File: config.mk
export PLATFORM = asap7
export DESIGN_NAME = id_ex
export DESIGN_NICKNAME = d
export VERILOG_FILES = /design/src/rtl/id_ex_pkg.sv /design/src/rtl/id_ex_reg_file.sv /design/src/rtl/id_ex.sv
export SDC_FILE = /design/constraint.sdc
export NUM_CORES = 2
export LEC_CHECK = 0
export BUFFER_PORTS_ARGS = -buffer_cell BUFx4_ASAP7_75t_R
export CAP_MARGIN = 20
export CORE_MARGIN = 2
export CORE_UTILIZATION = 55
export CORNER = BC
export CTS_CLUSTER_DIAMETER = 10
export CTS_CLUSTER_SIZE = 16
export DETAILED_ROUTE_END_ITERATION = 10
export PLACE_DENSITY_LB_ADDON = 0.3
export REMOVE_ABC_BUFFERS = 1
export SYNTH_ARGS = -nofsm -noshare
export SYNTH_HDL_FRONTEND = slang
export SYNTH_HIERARCHICAL = 1
export SYNTH_MINIMUM_KEEP_SIZE = 0
export SYNTH_SLANG_ARGS = --single-unit
File: constraint.sdc
# times in ps, capacitances in fF
create_clock -name clk -period 790 [get_ports clk]
set_input_delay 197.5 -clock clk [delete_from_list [all_inputs] [get_ports clk]]
set_output_delay 197.5 -clock clk [all_outputs]
set_load 2 [all_outputs]
File: src/rtl/id_ex_pkg.sv
// Shared widths, RV32I opcode/funct constants and the ID/EX stage bundles.
// Optional build macro consumed by this slice: RF_WRITE_BYPASS_EN.
package id_ex_pkg;

  localparam int ADDR_W     = 32;
  localparam int INSTR_W    = 32;
  localparam int WORD_W     = 32;
  localparam int REG_IDX_W  = 5;
  localparam int ALU_OP_W   = 4;
  localparam int MEM_OP_W   = 4;
  localparam int DEST_SRC_W = 2;

  localparam logic [6:0] OPC_OP_IMM = 7'h13;
  localparam logic [6:0] OPC_OP     = 7'h33;
  localparam logic [6:0] OPC_LUI    = 7'h37;
  localparam logic [6:0] OPC_AUIPC  = 7'h17;
  localparam logic [6:0] OPC_LOAD   = 7'h03;
  localparam logic [6:0] OPC_STORE  = 7'h23;

  localparam logic [2:0] F3_ADD  = 3'b000;
  localparam logic [2:0] F3_SLL  = 3'b001;
  localparam logic [2:0] F3_SLT  = 3'b010;
  localparam logic [2:0] F3_SLTU = 3'b011;
  localparam logic [2:0] F3_XOR  = 3'b100;
  localparam logic [2:0] F3_SR   = 3'b101;
  localparam logic [2:0] F3_OR   = 3'b110;
  localparam logic [2:0] F3_AND  = 3'b111;

  localparam logic [2:0] F3_B  = 3'b000;
  localparam logic [2:0] F3_H  = 3'b001;
  localparam logic [2:0] F3_W  = 3'b010;
  localparam logic [2:0] F3_BU = 3'b100;
  localparam logic [2:0] F3_HU = 3'b101;

  localparam int F7_ALT_BIT = 30;

  localparam logic [INSTR_W-1:0] NOP_INSTR = 32'h0000_0013;

  typedef enum logic [ALU_OP_W-1:0] {
    ALU_ADD, ALU_SUB, ALU_SLL, ALU_SLT, ALU_SLTU,
    ALU_XOR, ALU_SRL, ALU_SRA, ALU_OR, ALU_AND
  } alu_op_e;

  typedef enum logic [MEM_OP_W-1:0] {
    MEM_NONE, MEM_LB, MEM_LH, MEM_LW, MEM_LBU,
    MEM_LHU, MEM_SB, MEM_SH, MEM_SW
  } mem_op_e;

  typedef enum logic [DEST_SRC_W-1:0] {
    DEST_NONE, DEST_ALU, DEST_MEM
  } dest_src_e;

  typedef struct packed {
    logic [ADDR_W-1:0]    pc;
    logic [INSTR_W-1:0]   instr;
    alu_op_e              alu_op;
    logic [WORD_W-1:0]    a;
    logic [WORD_W-1:0]    b;
    mem_op_e              mem_op;
    logic [WORD_W-1:0]    mem_data;
    dest_src_e            dest_src;
    logic [REG_IDX_W-1:0] dest_reg;
  } id_ex_t;

  typedef struct packed {
    logic [ADDR_W-1:0]    pc;
    logic [INSTR_W-1:0]   instr;
    logic [WORD_W-1:0]    alu_eval;
    mem_op_e              mem_op;
    logic [WORD_W-1:0]    mem_data;
    dest_src_e            dest_src;
    logic [REG_IDX_W-1:0] dest_reg;
  } ex_mem_t;

  localparam id_ex_t ID_BUBBLE = '{
    pc: '0, instr: NOP_INSTR, alu_op: ALU_ADD, a: '0, b: '0,
    mem_op: MEM_NONE, mem_data: '0, dest_src: DEST_NONE, dest_reg: '0
  };

  localparam ex_mem_t EX_BUBBLE = '{
    pc: '0, instr: NOP_INSTR, alu_eval: '0, mem_op: MEM_NONE,
    mem_data: '0, dest_src: DEST_NONE, dest_reg: '0
  };

  // alt is funct7[5]; only register-register ops may turn ADD into SUB
  function automatic alu_op_e alu_decode(
    input logic [2:0] f3,
    input logic       alt,
    input logic       is_op
  );
    alu_op_e op;
    op = ALU_ADD;
    case (f3)
      F3_ADD:  op = (is_op && alt) ? ALU_SUB : ALU_ADD;
      F3_SLL:  op = ALU_SLL;
      F3_SLT:  op = ALU_SLT;
      F3_SLTU: op = ALU_SLTU;
      F3_XOR:  op = ALU_XOR;
      F3_SR:   op = alt ? ALU_SRA : ALU_SRL;
      F3_OR:   op = ALU_OR;
      default: op = ALU_AND;
    endcase
    return op;
  endfunction

endpackage

File: src/rtl/id_ex_reg_file.sv
// 32x32 register file: two async read ports, one write port, x0 hardwired.
// RF_WRITE_BYPASS_EN forwards a same-cycle write to the read ports.
module id_ex_reg_file
  import id_ex_pkg::*;
(
  input  logic                 clk,
  input  logic                 rst_n,
  input  logic                 we_i,
  input  logic [REG_IDX_W-1:0] waddr_i,
  input  logic [WORD_W-1:0]    wdata_i,
  input  logic [REG_IDX_W-1:0] raddr1_i,
  input  logic [REG_IDX_W-1:0] raddr2_i,
  output logic [WORD_W-1:0]    rdata1_o,
  output logic [WORD_W-1:0]    rdata2_o
);

  logic [WORD_W-1:0] regs_q [32];
  logic              wr_en;

  assign wr_en = we_i && (waddr_i != '0);

  always_ff @(posedge clk or negedge rst_n) begin
    if (!rst_n) begin
      for (int i = 0; i < 32; i++) regs_q[i] <= '0;
    end else if (wr_en) begin
      regs_q[waddr_i] <= wdata_i;
    end
  end

`ifdef RF_WRITE_BYPASS_EN
  assign rdata1_o = (raddr1_i == '0) ? '0 :
                    (wr_en && waddr_i == raddr1_i) ? wdata_i :
                    regs_q[raddr1_i];
  assign rdata2_o = (raddr2_i == '0) ? '0 :
                    (wr_en && waddr_i == raddr2_i) ? wdata_i :
                    regs_q[raddr2_i];
`else
  assign rdata1_o = (raddr1_i == '0) ? '0 : regs_q[raddr1_i];
  assign rdata2_o = (raddr2_i == '0) ? '0 : regs_q[raddr2_i];
`endif

endmodule

File: src/rtl/id_ex.sv
// RV32I decode + execute stages with per-stage clear/stall.
// Build option: RF_WRITE_BYPASS_EN (same-cycle writeback forwarding in RF).
module id_ex
  import id_ex_pkg::*;
(
  input  logic                  clk,
  input  logic                  rst_n,
  input  logic                  id_clr,
  input  logic                  id_stall,
  input  logic                  ex_clr,
  input  logic                  ex_stall,
  input  logic [ADDR_W-1:0]     i_pc,
  input  logic [INSTR_W-1:0]    i_instr,
  input  logic                  i_wb_dest_en,
  input  logic [REG_IDX_W-1:0]  i_wb_dest_reg,
  input  logic [WORD_W-1:0]     i_wb_dest_data,
  output logic [ADDR_W-1:0]     o_pc,
  output logic [INSTR_W-1:0]    o_instr,
  output logic [WORD_W-1:0]     o_alu_eval,
  output logic [MEM_OP_W-1:0]   o_mem_op,
  output logic [WORD_W-1:0]     o_mem_data,
  output logic [DEST_SRC_W-1:0] o_dest_src,
  output logic [REG_IDX_W-1:0]  o_dest_reg
);

  id_ex_t  id_d, id_q;
  ex_mem_t ex_d, ex_q;

  logic [6:0]        opc;
  logic [2:0]        f3;
  logic [WORD_W-1:0] rs1_v, rs2_v;
  logic [WORD_W-1:0] imm_i, imm_s, imm_u;

  assign opc   = i_instr[6:0];
  assign f3    = i_instr[14:12];
  assign imm_i = {{20{i_instr[31]}}, i_instr[31:20]};
  assign imm_s = {{20{i_instr[31]}}, i_instr[31:25], i_instr[11:7]};
  assign imm_u = {i_instr[31:12], 12'b0};

  id_ex_reg_file u_rf (
    .clk      (clk),
    .rst_n    (rst_n),
    .we_i     (i_wb_dest_en),
    .waddr_i  (i_wb_dest_reg),
    .wdata_i  (i_wb_dest_data),
    .raddr1_i (i_instr[19:15]),
    .raddr2_i (i_instr[24:20]),
    .rdata1_o (rs1_v),
    .rdata2_o (rs2_v)
  );

  logic              valid;
  alu_op_e           dec_op;
  logic [WORD_W-1:0] dec_a, dec_b, dec_md;
  mem_op_e           dec_mem;
  dest_src_e         dec_dst;

  always_comb begin
    valid   = 1'b1;
    dec_op  = ALU_ADD;
    dec_a   = '0;
    dec_b   = '0;
    dec_md  = '0;
    dec_mem = MEM_NONE;
    dec_dst = DEST_ALU;
    unique case (1'b1)
      (opc == OPC_OP_IMM): begin
        dec_op = alu_decode(f3, i_instr[F7_ALT_BIT], 1'b0);
        dec_a  = rs1_v;
        dec_b  = (f3 == F3_SLL || f3 == F3_SR) ?
                 {27'b0, i_instr[24:20]} : imm_i;
      end
      (opc == OPC_OP): begin
        dec_op = alu_decode(f3, i_instr[F7_ALT_BIT], 1'b1);
        dec_a  = rs1_v;
        dec_b  = rs2_v;
      end
      (opc == OPC_LUI): dec_b = imm_u;
      (opc == OPC_AUIPC): begin
        dec_a = i_pc;
        dec_b = imm_u;
      end
      (opc == OPC_LOAD): begin
        dec_a   = rs1_v;
        dec_b   = imm_i;
        dec_dst = DEST_MEM;
        case (f3)
          F3_B:    dec_mem = MEM_LB;
          F3_H:    dec_mem = MEM_LH;
          F3_W:    dec_mem = MEM_LW;
          F3_BU:   dec_mem = MEM_LBU;
          F3_HU:   dec_mem = MEM_LHU;
          default: valid   = 1'b0;
        endcase
      end
      (opc == OPC_STORE): begin
        dec_a   = rs1_v;
        dec_b   = imm_s;
        dec_md  = rs2_v;
        dec_dst = DEST_NONE;
        case (f3)
          F3_B:    dec_mem = MEM_SB;
          F3_H:    dec_mem = MEM_SH;
          F3_W:    dec_mem = MEM_SW;
          default: valid   = 1'b0;
        endcase
      end
      default: valid = 1'b0;
    endcase

    id_d = ID_BUBBLE;
    if (valid) begin
      id_d = '{
        pc: i_pc, instr: i_instr, alu_op: dec_op, a: dec_a, b: dec_b,
        mem_op: dec_mem, mem_data: dec_md, dest_src: dec_dst,
        dest_reg: (dec_dst == DEST_NONE) ? '0 : i_instr[11:7]
      };
    end
  end

  always_ff @(posedge clk or negedge rst_n) begin
    if (!rst_n)         id_q <= ID_BUBBLE;
    else if (id_clr)    id_q <= ID_BUBBLE;
    else if (!id_stall) id_q <= id_d;
  end

  logic [WORD_W-1:0] alu_res;
  logic [4:0]        sh;

  assign sh = id_q.b[4:0];

  always_comb begin
    alu_res = '0;
    unique case (id_q.alu_op)
      ALU_ADD:  alu_res = id_q.a + id_q.b;
      ALU_SUB:  alu_res = id_q.a - id_q.b;
      ALU_SLL:  alu_res = id_q.a << sh;
      ALU_SLT:  alu_res = {31'b0, $signed(id_q.a) < $signed(id_q.b)};
      ALU_SLTU: alu_res = {31'b0, id_q.a < id_q.b};
      ALU_XOR:  alu_res = id_q.a ^ id_q.b;
      ALU_SRL:  alu_res = id_q.a >> sh;
      ALU_SRA:  alu_res = $unsigned($signed(id_q.a) >>> sh);
      ALU_OR:   alu_res = id_q.a | id_q.b;
      ALU_AND:  alu_res = id_q.a & id_q.b;
      default:  alu_res = '0;
    endcase
    ex_d = '{
      pc: id_q.pc, instr: id_q.instr, alu_eval: alu_res,
      mem_op: id_q.mem_op, mem_data: id_q.mem_data,
      dest_src: id_q.dest_src, dest_reg: id_q.dest_reg
    };
  end

  always_ff @(posedge clk or negedge rst_n) begin
    if (!rst_n)         ex_q <= EX_BUBBLE;
    else if (ex_clr)    ex_q <= EX_BUBBLE;
    else if (!ex_stall) ex_q <= ex_d;
  end

  assign o_pc       = ex_q.pc;
  assign o_instr    = ex_q.instr;
  assign o_alu_eval = ex_q.alu_eval;
  assign o_mem_op   = ex_q.mem_op;
  assign o_mem_data = ex_q.mem_data;
  assign o_dest_src = ex_q.dest_src;
  assign o_dest_reg = ex_q.dest_reg;

endmodule

After elaboration in Yosys (flattened, before gate mapping)
Index checks and enable logic that the tools add are counted.

Bitwise operators: 6. $add $sub $neg: 2. Multiplexer cells: 34. Shifts and indexed selects: 3. Eq/ne operators: 23. Reductions and logical operators: 14. $lt $le $gt $ge: 6.

Operator list (number): $bwmux W1024 (1); $mux W175 (3); $bmux W32 S5 (2); $pmux W32 S10 (1); $mux W32 (9); $mux W139 (2); $demux W32 S5 (1); $pmux W32 S5 (1); $lt A32 B32 Y1 (2); $pmux W32 S2 (1); $pmux W4 S7 (2); $add A32 B32 Y32 (1); $and A32 B32 Y32 (1); $or A32 B32 Y32 (1); $shl A32 B5 Y32 (1); $shr A32 B5 Y32 (1); $sshr A32 B5 Y32 (1); $sub A32 B32 Y32 (1); $xor A32 B32 Y32 (1); $eq A7 B6 Y1 const B (3); $ge A6 B6 Y1 const B (3); $not A5 Y6 (3); $eq A4 B3 Y1 const B (4); $pmux W4 S2 (2); other kinds (27) (40).

Output and inout bits: 139. Input bits: 108. Register bits: 1338. Logic and storage cells: 136.

Longest topological paths before layout
Depth in word-level cells: 9. Gate-level depth with buffers: 18. Gate-level depth less buffers: 16.

Hierarchy
The synthesis kept the hierarchy.

By module, submodules not included: id_ex_reg_file (sequential area each 376.047 um2, cells an instance 6986, area an instance 910.331 um2, times used 1); id_ex (sequential area each 116.378 um2, cells an instance 2631, area an instance 336.229 um2, times used 1).

Least setup slack after synthesis
Ideal clock, no wire load.

Path kind: flip-flop to flip-flop. Start point: register id_q[44] (netlist bit). End point: register ex_q, in the netlist o_alu_eval[29]. Slack: 351.3 ps. Stages on the path, launching flop included: 18. Clock period less this slack: 438.7 ps. Arrival time: 432.8 ps. Cells stage by stage: DFFASRHQNx1 > INVx1 > BUFx2 > BUFx2 > BUFx2 > BUFx2 > FAx1 > INVx1 > FAx1 > MAJx2 > MAJx2 > OA211x2 > OA211x2 > OA21x2 > OA21x2 > OA211x2 > OR5x1 > OA211x2.

Longest elaborated chain between the ends: 4. Elaborated cells on any way between the ends: 8.

Ends and longest elaborated chain: from (decl) (line id_ex.sv:26) `id_ex_t id_d, id_q;`; from (signal assigned) (line id_ex.sv:124) `else if (!id_stall) id_q <= id_d;`; $sub A32 B32 Y32, or another cell as far along (line id_ex.sv:136) `ALU_SUB: alu_res = id_q.a - id_q.b;`; $pmux W32 S10 * (line id_ex.sv:134) `unique case (id_q.alu_op)`; $mux W139 * (line id_ex.sv:157) `else if (!ex_stall) ex_q <= ex_d;`; $mux W139 * (line id_ex.sv:156) `else if (ex_clr) ex_q <= EX_BUBBLE;`; to (signal assigned) (line id_ex.sv:155) `if (!rst_n) ex_q <= EX_BUBBLE;`; to (signal assigned) (line id_ex.sv:156); to (signal assigned) (line id_ex.sv:157); to (decl) (line id_ex.sv:27) `ex_mem_t ex_d, ex_q;`.

Mark *: on every way between the ends. The rest lies on a longest branch, timed or not. The select of a mux whose other input is x is not followed. A chain may end at the register's enable or synchronous reset.

Final worst setup path
Start point: input port i_instr[15]. End point: register id_q[105] (netlist bit).

Longest elaborated chain between the ends: 9. Elaborated cells on any way between the ends: 10.

Ends and longest elaborated chain: from (decl) (line id_ex.sv:13) `input logic [INSTR_W-1:0] i_instr,`; $not A5 Y6 (implied by the code) (line id_ex_reg_file.sv:38) `assign rdata1_o = (raddr1_i == '0) ? '0 : regs_q[raddr1_i];`; $bmux W32 S5 (line id_ex_reg_file.sv:38); $mux W32 (implied by the code) (2 in a row) (line id_ex_reg_file.sv:38); $mux W32 * (line id_ex_reg_file.sv:38); via rs1_v[30] (line id_ex.sv:31) `logic [WORD_W-1:0] rs1_v, rs2_v;`; $pmux W32 S2 * (line id_ex.sv:66) `unique case (1'b1)`; $mux W175 * (line id_ex.sv:112) `if (valid) begin`; $mux W175 * (line id_ex.sv:124); $mux W175 * (line id_ex.sv:123) `else if (id_clr) id_q <= ID_BUBBLE;`.

Mark *: on every way through the listed nets, which the timed path passes. The rest lies on a longest branch. The select of a mux whose other input is x is not followed.

==> impl_metrics.json <==
{
  "status": "complete, but fails checks",
  "violations": "max-slew violations",
  "min_path_cells": 1,
  "worstSetupStartpointType": "input pin",
  "arrival_ps": 678,
  "synth_top_area_share_pct": 39.5,
  "core_sq_um": 2250,
  "synth_comb_area_leader": "compound AO/OA/AOI/OAI gates",
  "drv_cap": 0,
  "htreeDepth": 3,
  "syn2layout_area_growth_pct": 6.42,
  "hold_class": "reg2reg",
  "synth_warnings": 33,
  "rows": 175,
  "dr_wl_m4_mm": 7.17,
  "top_register": "u_rf/regs_q",
  "antenna_cells": 0,
  "largest_register_ffs": 992,
  "numCtsBuffers": 93,
  "initial_utilization_pct": 55.5,
  "clkTransAtPathRegs_ps": 11,
  "place_inst": 10800,
  "io_pins": 247,
  "hold_start": "o_alu_eval[11]$_DFFE_PN0P_",
  "r2r_slack_ps": 238,
  "hpwl_mm": 23.8,
  "viasPerCell": 9.21,
  "slew_headroom_pct": -23.1,
  "min_to": "o_alu_eval[11]$_DFFE_PN0P_",
  "post-route-util_pct": 59.1,
  "timing.fmax_mhz": 1650,
  "avgSynthCellArea_sq_um": 0.130,
  "clock_sinks": 1299,
  "synth-simple-area-share_pct": 21.5,
  "tightest_slew_ps": 394,
  "grt_remaining_overflow": 0,
  "setup_tns_ps": 0,
  "hold_viol_final": 0,
  "routed-wl-m3_mm": 18.4,
  "end_kind": "register",
  "synth_ff_type": "DFFASRHQNx1",
  "grt_max_degree": 132,
  "cts_setup_buffers": 0,
  "drt-initial-drc-count": 3834,
  "ys_types": 50,
  "cts_tree": "built",
  "postRouteWirelength_mm": 38.1,
  "ys_seq_area_share_pct": 39.5,
  "skew_ps": 11.9,
  "finalWorstSetupSlack_ps": 184,
  "async_reset_ff_share_pct": 100,
  "gp_congestion": 0.666,
  "track_usage_pct": 16.4,
  "rsz0062_at_grt": "false",
  "finalCriticalPeriod_ps": 606,
  "grt_pass1_wl_mm": 54.1,
  "final_cells": 10900,
  "cp_max_fo": 106,
  "final_nets": 10500,
  "worstPathRequired_ps": 861,
  "ys_top_cells_by_area": "DFFASRHQNx1 40%, AO21x1 11%, OA211x2 8.5%",
  "synth_compound_area_share_pct": 29.1,
  "clock-root-buffer": "BUFx16f",
  "worstRegToRegCells": 17,
  "synth_fa_ha_area_share_pct": 0.371,
  "power.leakage_nw": 709,
  "wl_m2_mm": 11.0,
  "clkLatencyLatePin_ps": 86,
  "maxSlewViolCount": 133,
  "hold_buffers": 0,
  "antenna_left": 0,
  "setup_viol": 0,
  "vias": 100000,
  "worstReg2RegEnd": "o_alu_eval[31]$_DFFE_PN0P_",
  "post-route-drc-count": 0,
  "pwr_density_cell_nw_per_um2": 6040,
  "ir_worst_vdd_v": 0.00323,
  "die_area_sq_um": 2660,
  "synth_xor_area_share_pct": 0.853,
  "synthesis.area_sq_um": 1250,
  "io_buffers": 244,
  "synth-seq-cells": 1299,
  "synthCells": 9617,
  "final_cell_area_sq_um": 1330,
  "fillers": 11500,
  "die_h_microns": 51.6,
  "grt_pass1_vias": 84800,
  "yosysTopAreaCell": "DFFASRHQNx1",
  "r2r_start": "id_q[44]$_DFFE_PN0P_",
  "place_ws_ps": 184,
  "fin_crit_sh_pct": 76.8,
  "drive_gt1_share_pct": 23.0,
  "ctsResizeCount": 0,
  "wl_per_cell_microns": 3.51,
  "clockBufferDepth": 3,
  "worstSetupPathType": "in2reg",
  "place_area_sq_um": 1280,
  "drt_first_pass_iters": 5,
  "die_w_microns": 51.6
}
[synth_stat cells, types with 37 or more instances]
| master | count |
|---|---|
| AO21x1 | 1566 |
| DFFASRHQNx1 | 1299 |
| NOR2x1 | 1087 |
| OA211x2 | 911 |
| BUFx2 | 835 |
| NAND2x1 | 810 |
| INVx1 | 781 |
| AND2x2 | 474 |
| OR3x1 | 348 |
| OA21x2 | 250 |
| OAI21x1 | 168 |
| AO32x1 | 149 |
| AND3x1 | 137 |
| AO221x1 | 124 |
| OR2x2 | 116 |
| BUFx3 | 88 |
| AO22x1 | 53 |
| AOI22x1 | 53 |
| AOI21x1 | 37 |
[worst max-delay path by stage]
stage                         start                          to  slack, ps  cells after the start
2_1_floorplan  id_q[45]$_DFFE_PN0P_  o_alu_eval[31]$_DFFE_PN0P_         40                     16
3_3_place_gp            i_instr[23]        id_q[58]$_DFFE_PN0P_        188                      8
3_5_place_dp            i_instr[23]        id_q[48]$_DFFE_PN0P_        184                      7
4_1_cts                 i_instr[23]        id_q[48]$_DFFE_PN0P_        273                      7
5_1_grt                 i_instr[15]       id_q[105]$_DFFE_PN0P_        212                     10
6_report                i_instr[15]       id_q[105]$_DFFE_PN0P_        184                     10
[cell usage in the layout, fill, tap and decap left out, types with 14 or more instances in the layout]
cell         netlist  routed
BUFx4              0     238
OR4x1             32      32
AO32x1           149     149
AO221x1          124     124
AOI221x1          19      19
AND2x2           474     474
BUFx24             0      84
BUFx16f            0      14
NOR2x1          1087    1085
BUFx6f            22      47
AO222x2           25      25
OR2x2            116     116
MAJx2             29      29
XOR2x2            28      28
OAI21x1          168     168
AO22x1            53      53
TIEHIx1            2    1301
DFFASRHQNx1     1299    1299
INVx1            781     775
AND4x1            25      21
OAI22x1           20      20
OR3x1            348     348
OA211x2          911     911
AO21x1          1566    1566
AOI211x1          18      18
OA21x2           250     250
BUFx3             88      75
AND3x1           137     137
XNOR2x2           35      35
AOI21x1           37      37
AOI22x1           53      53
NAND2x1          810     810
[report_power, final]
| group | internal, mW | leakage, nW | switching, mW |
|---|---|---|---|
| combinational | 1.21 | 513 | 1.01 |
| sequential | 2.73 | 152 | 0.509 |
| clock | 1.58 | 43.9 | 0.967 |
| total | 5.52 | 709 | 2.48 |
[worst max-delay path: stages]
cell and delay (ps):
BUFx12 21, BUFx6f 53, BUFx3 75, OA211x2 42, OR3x1 23, AND3x1 14, OR3x1 20, OA21x2 17
AO32x1 25, AO21x1 16
[per-layer routing]
metal	up-vias	global-route usage, %	share of wire, %
M1	33300	-	-
M2	55000	36.8	29
M3	10900	33.4	48
M4	1026	6.06	19
M5	20	4.35	4.2
M6	2	0	0.050
M7	-	0	0.0079
[metrics by stage]
step           total power, mW  hold WS (ps)
2_1_floorplan             4.96          37.2
3_3_place_gp              5.40          38.4
3_5_place_dp              5.43          38.6
4_1_cts                   7.94          38.9
5_1_grt                   8.17          40.2
6_report                  8.01          39.0
[logic make-up (layout without fill, tap and decap cells)]
| group | after synthesis | count (layout) |
|---|---|---|
| AOI/OAI and AO/OA | 3425 | 3425 |
| and+or+nand+nor | 3046 | 3046 |
| buffers and inverters | 1746 | 1267 |
| DFF | 1299 | 1299 |
| xor gates and xnor gates | 66 | 66 |
| adders and majority gates | 33 | 33 |
| other | 2 | 1301 |
[area by class of cell]
class,instances,area [sq um],share of cell area [%]
Multi-Input combinational cell,6570,646,48.7
Sequential cell,1299,492,37.1
Tie cell,1301,56.9,4.29
Clock buffer,98,40.5,3.05
Timing Repair Buffer,371,40.4,3.04
Inverter,786,34.6,2.61
Tap cell,438,12.8,0.963
Clock inverter,12,2.93,0.221
Note: power is estimated with default switching activity, not from simulation.
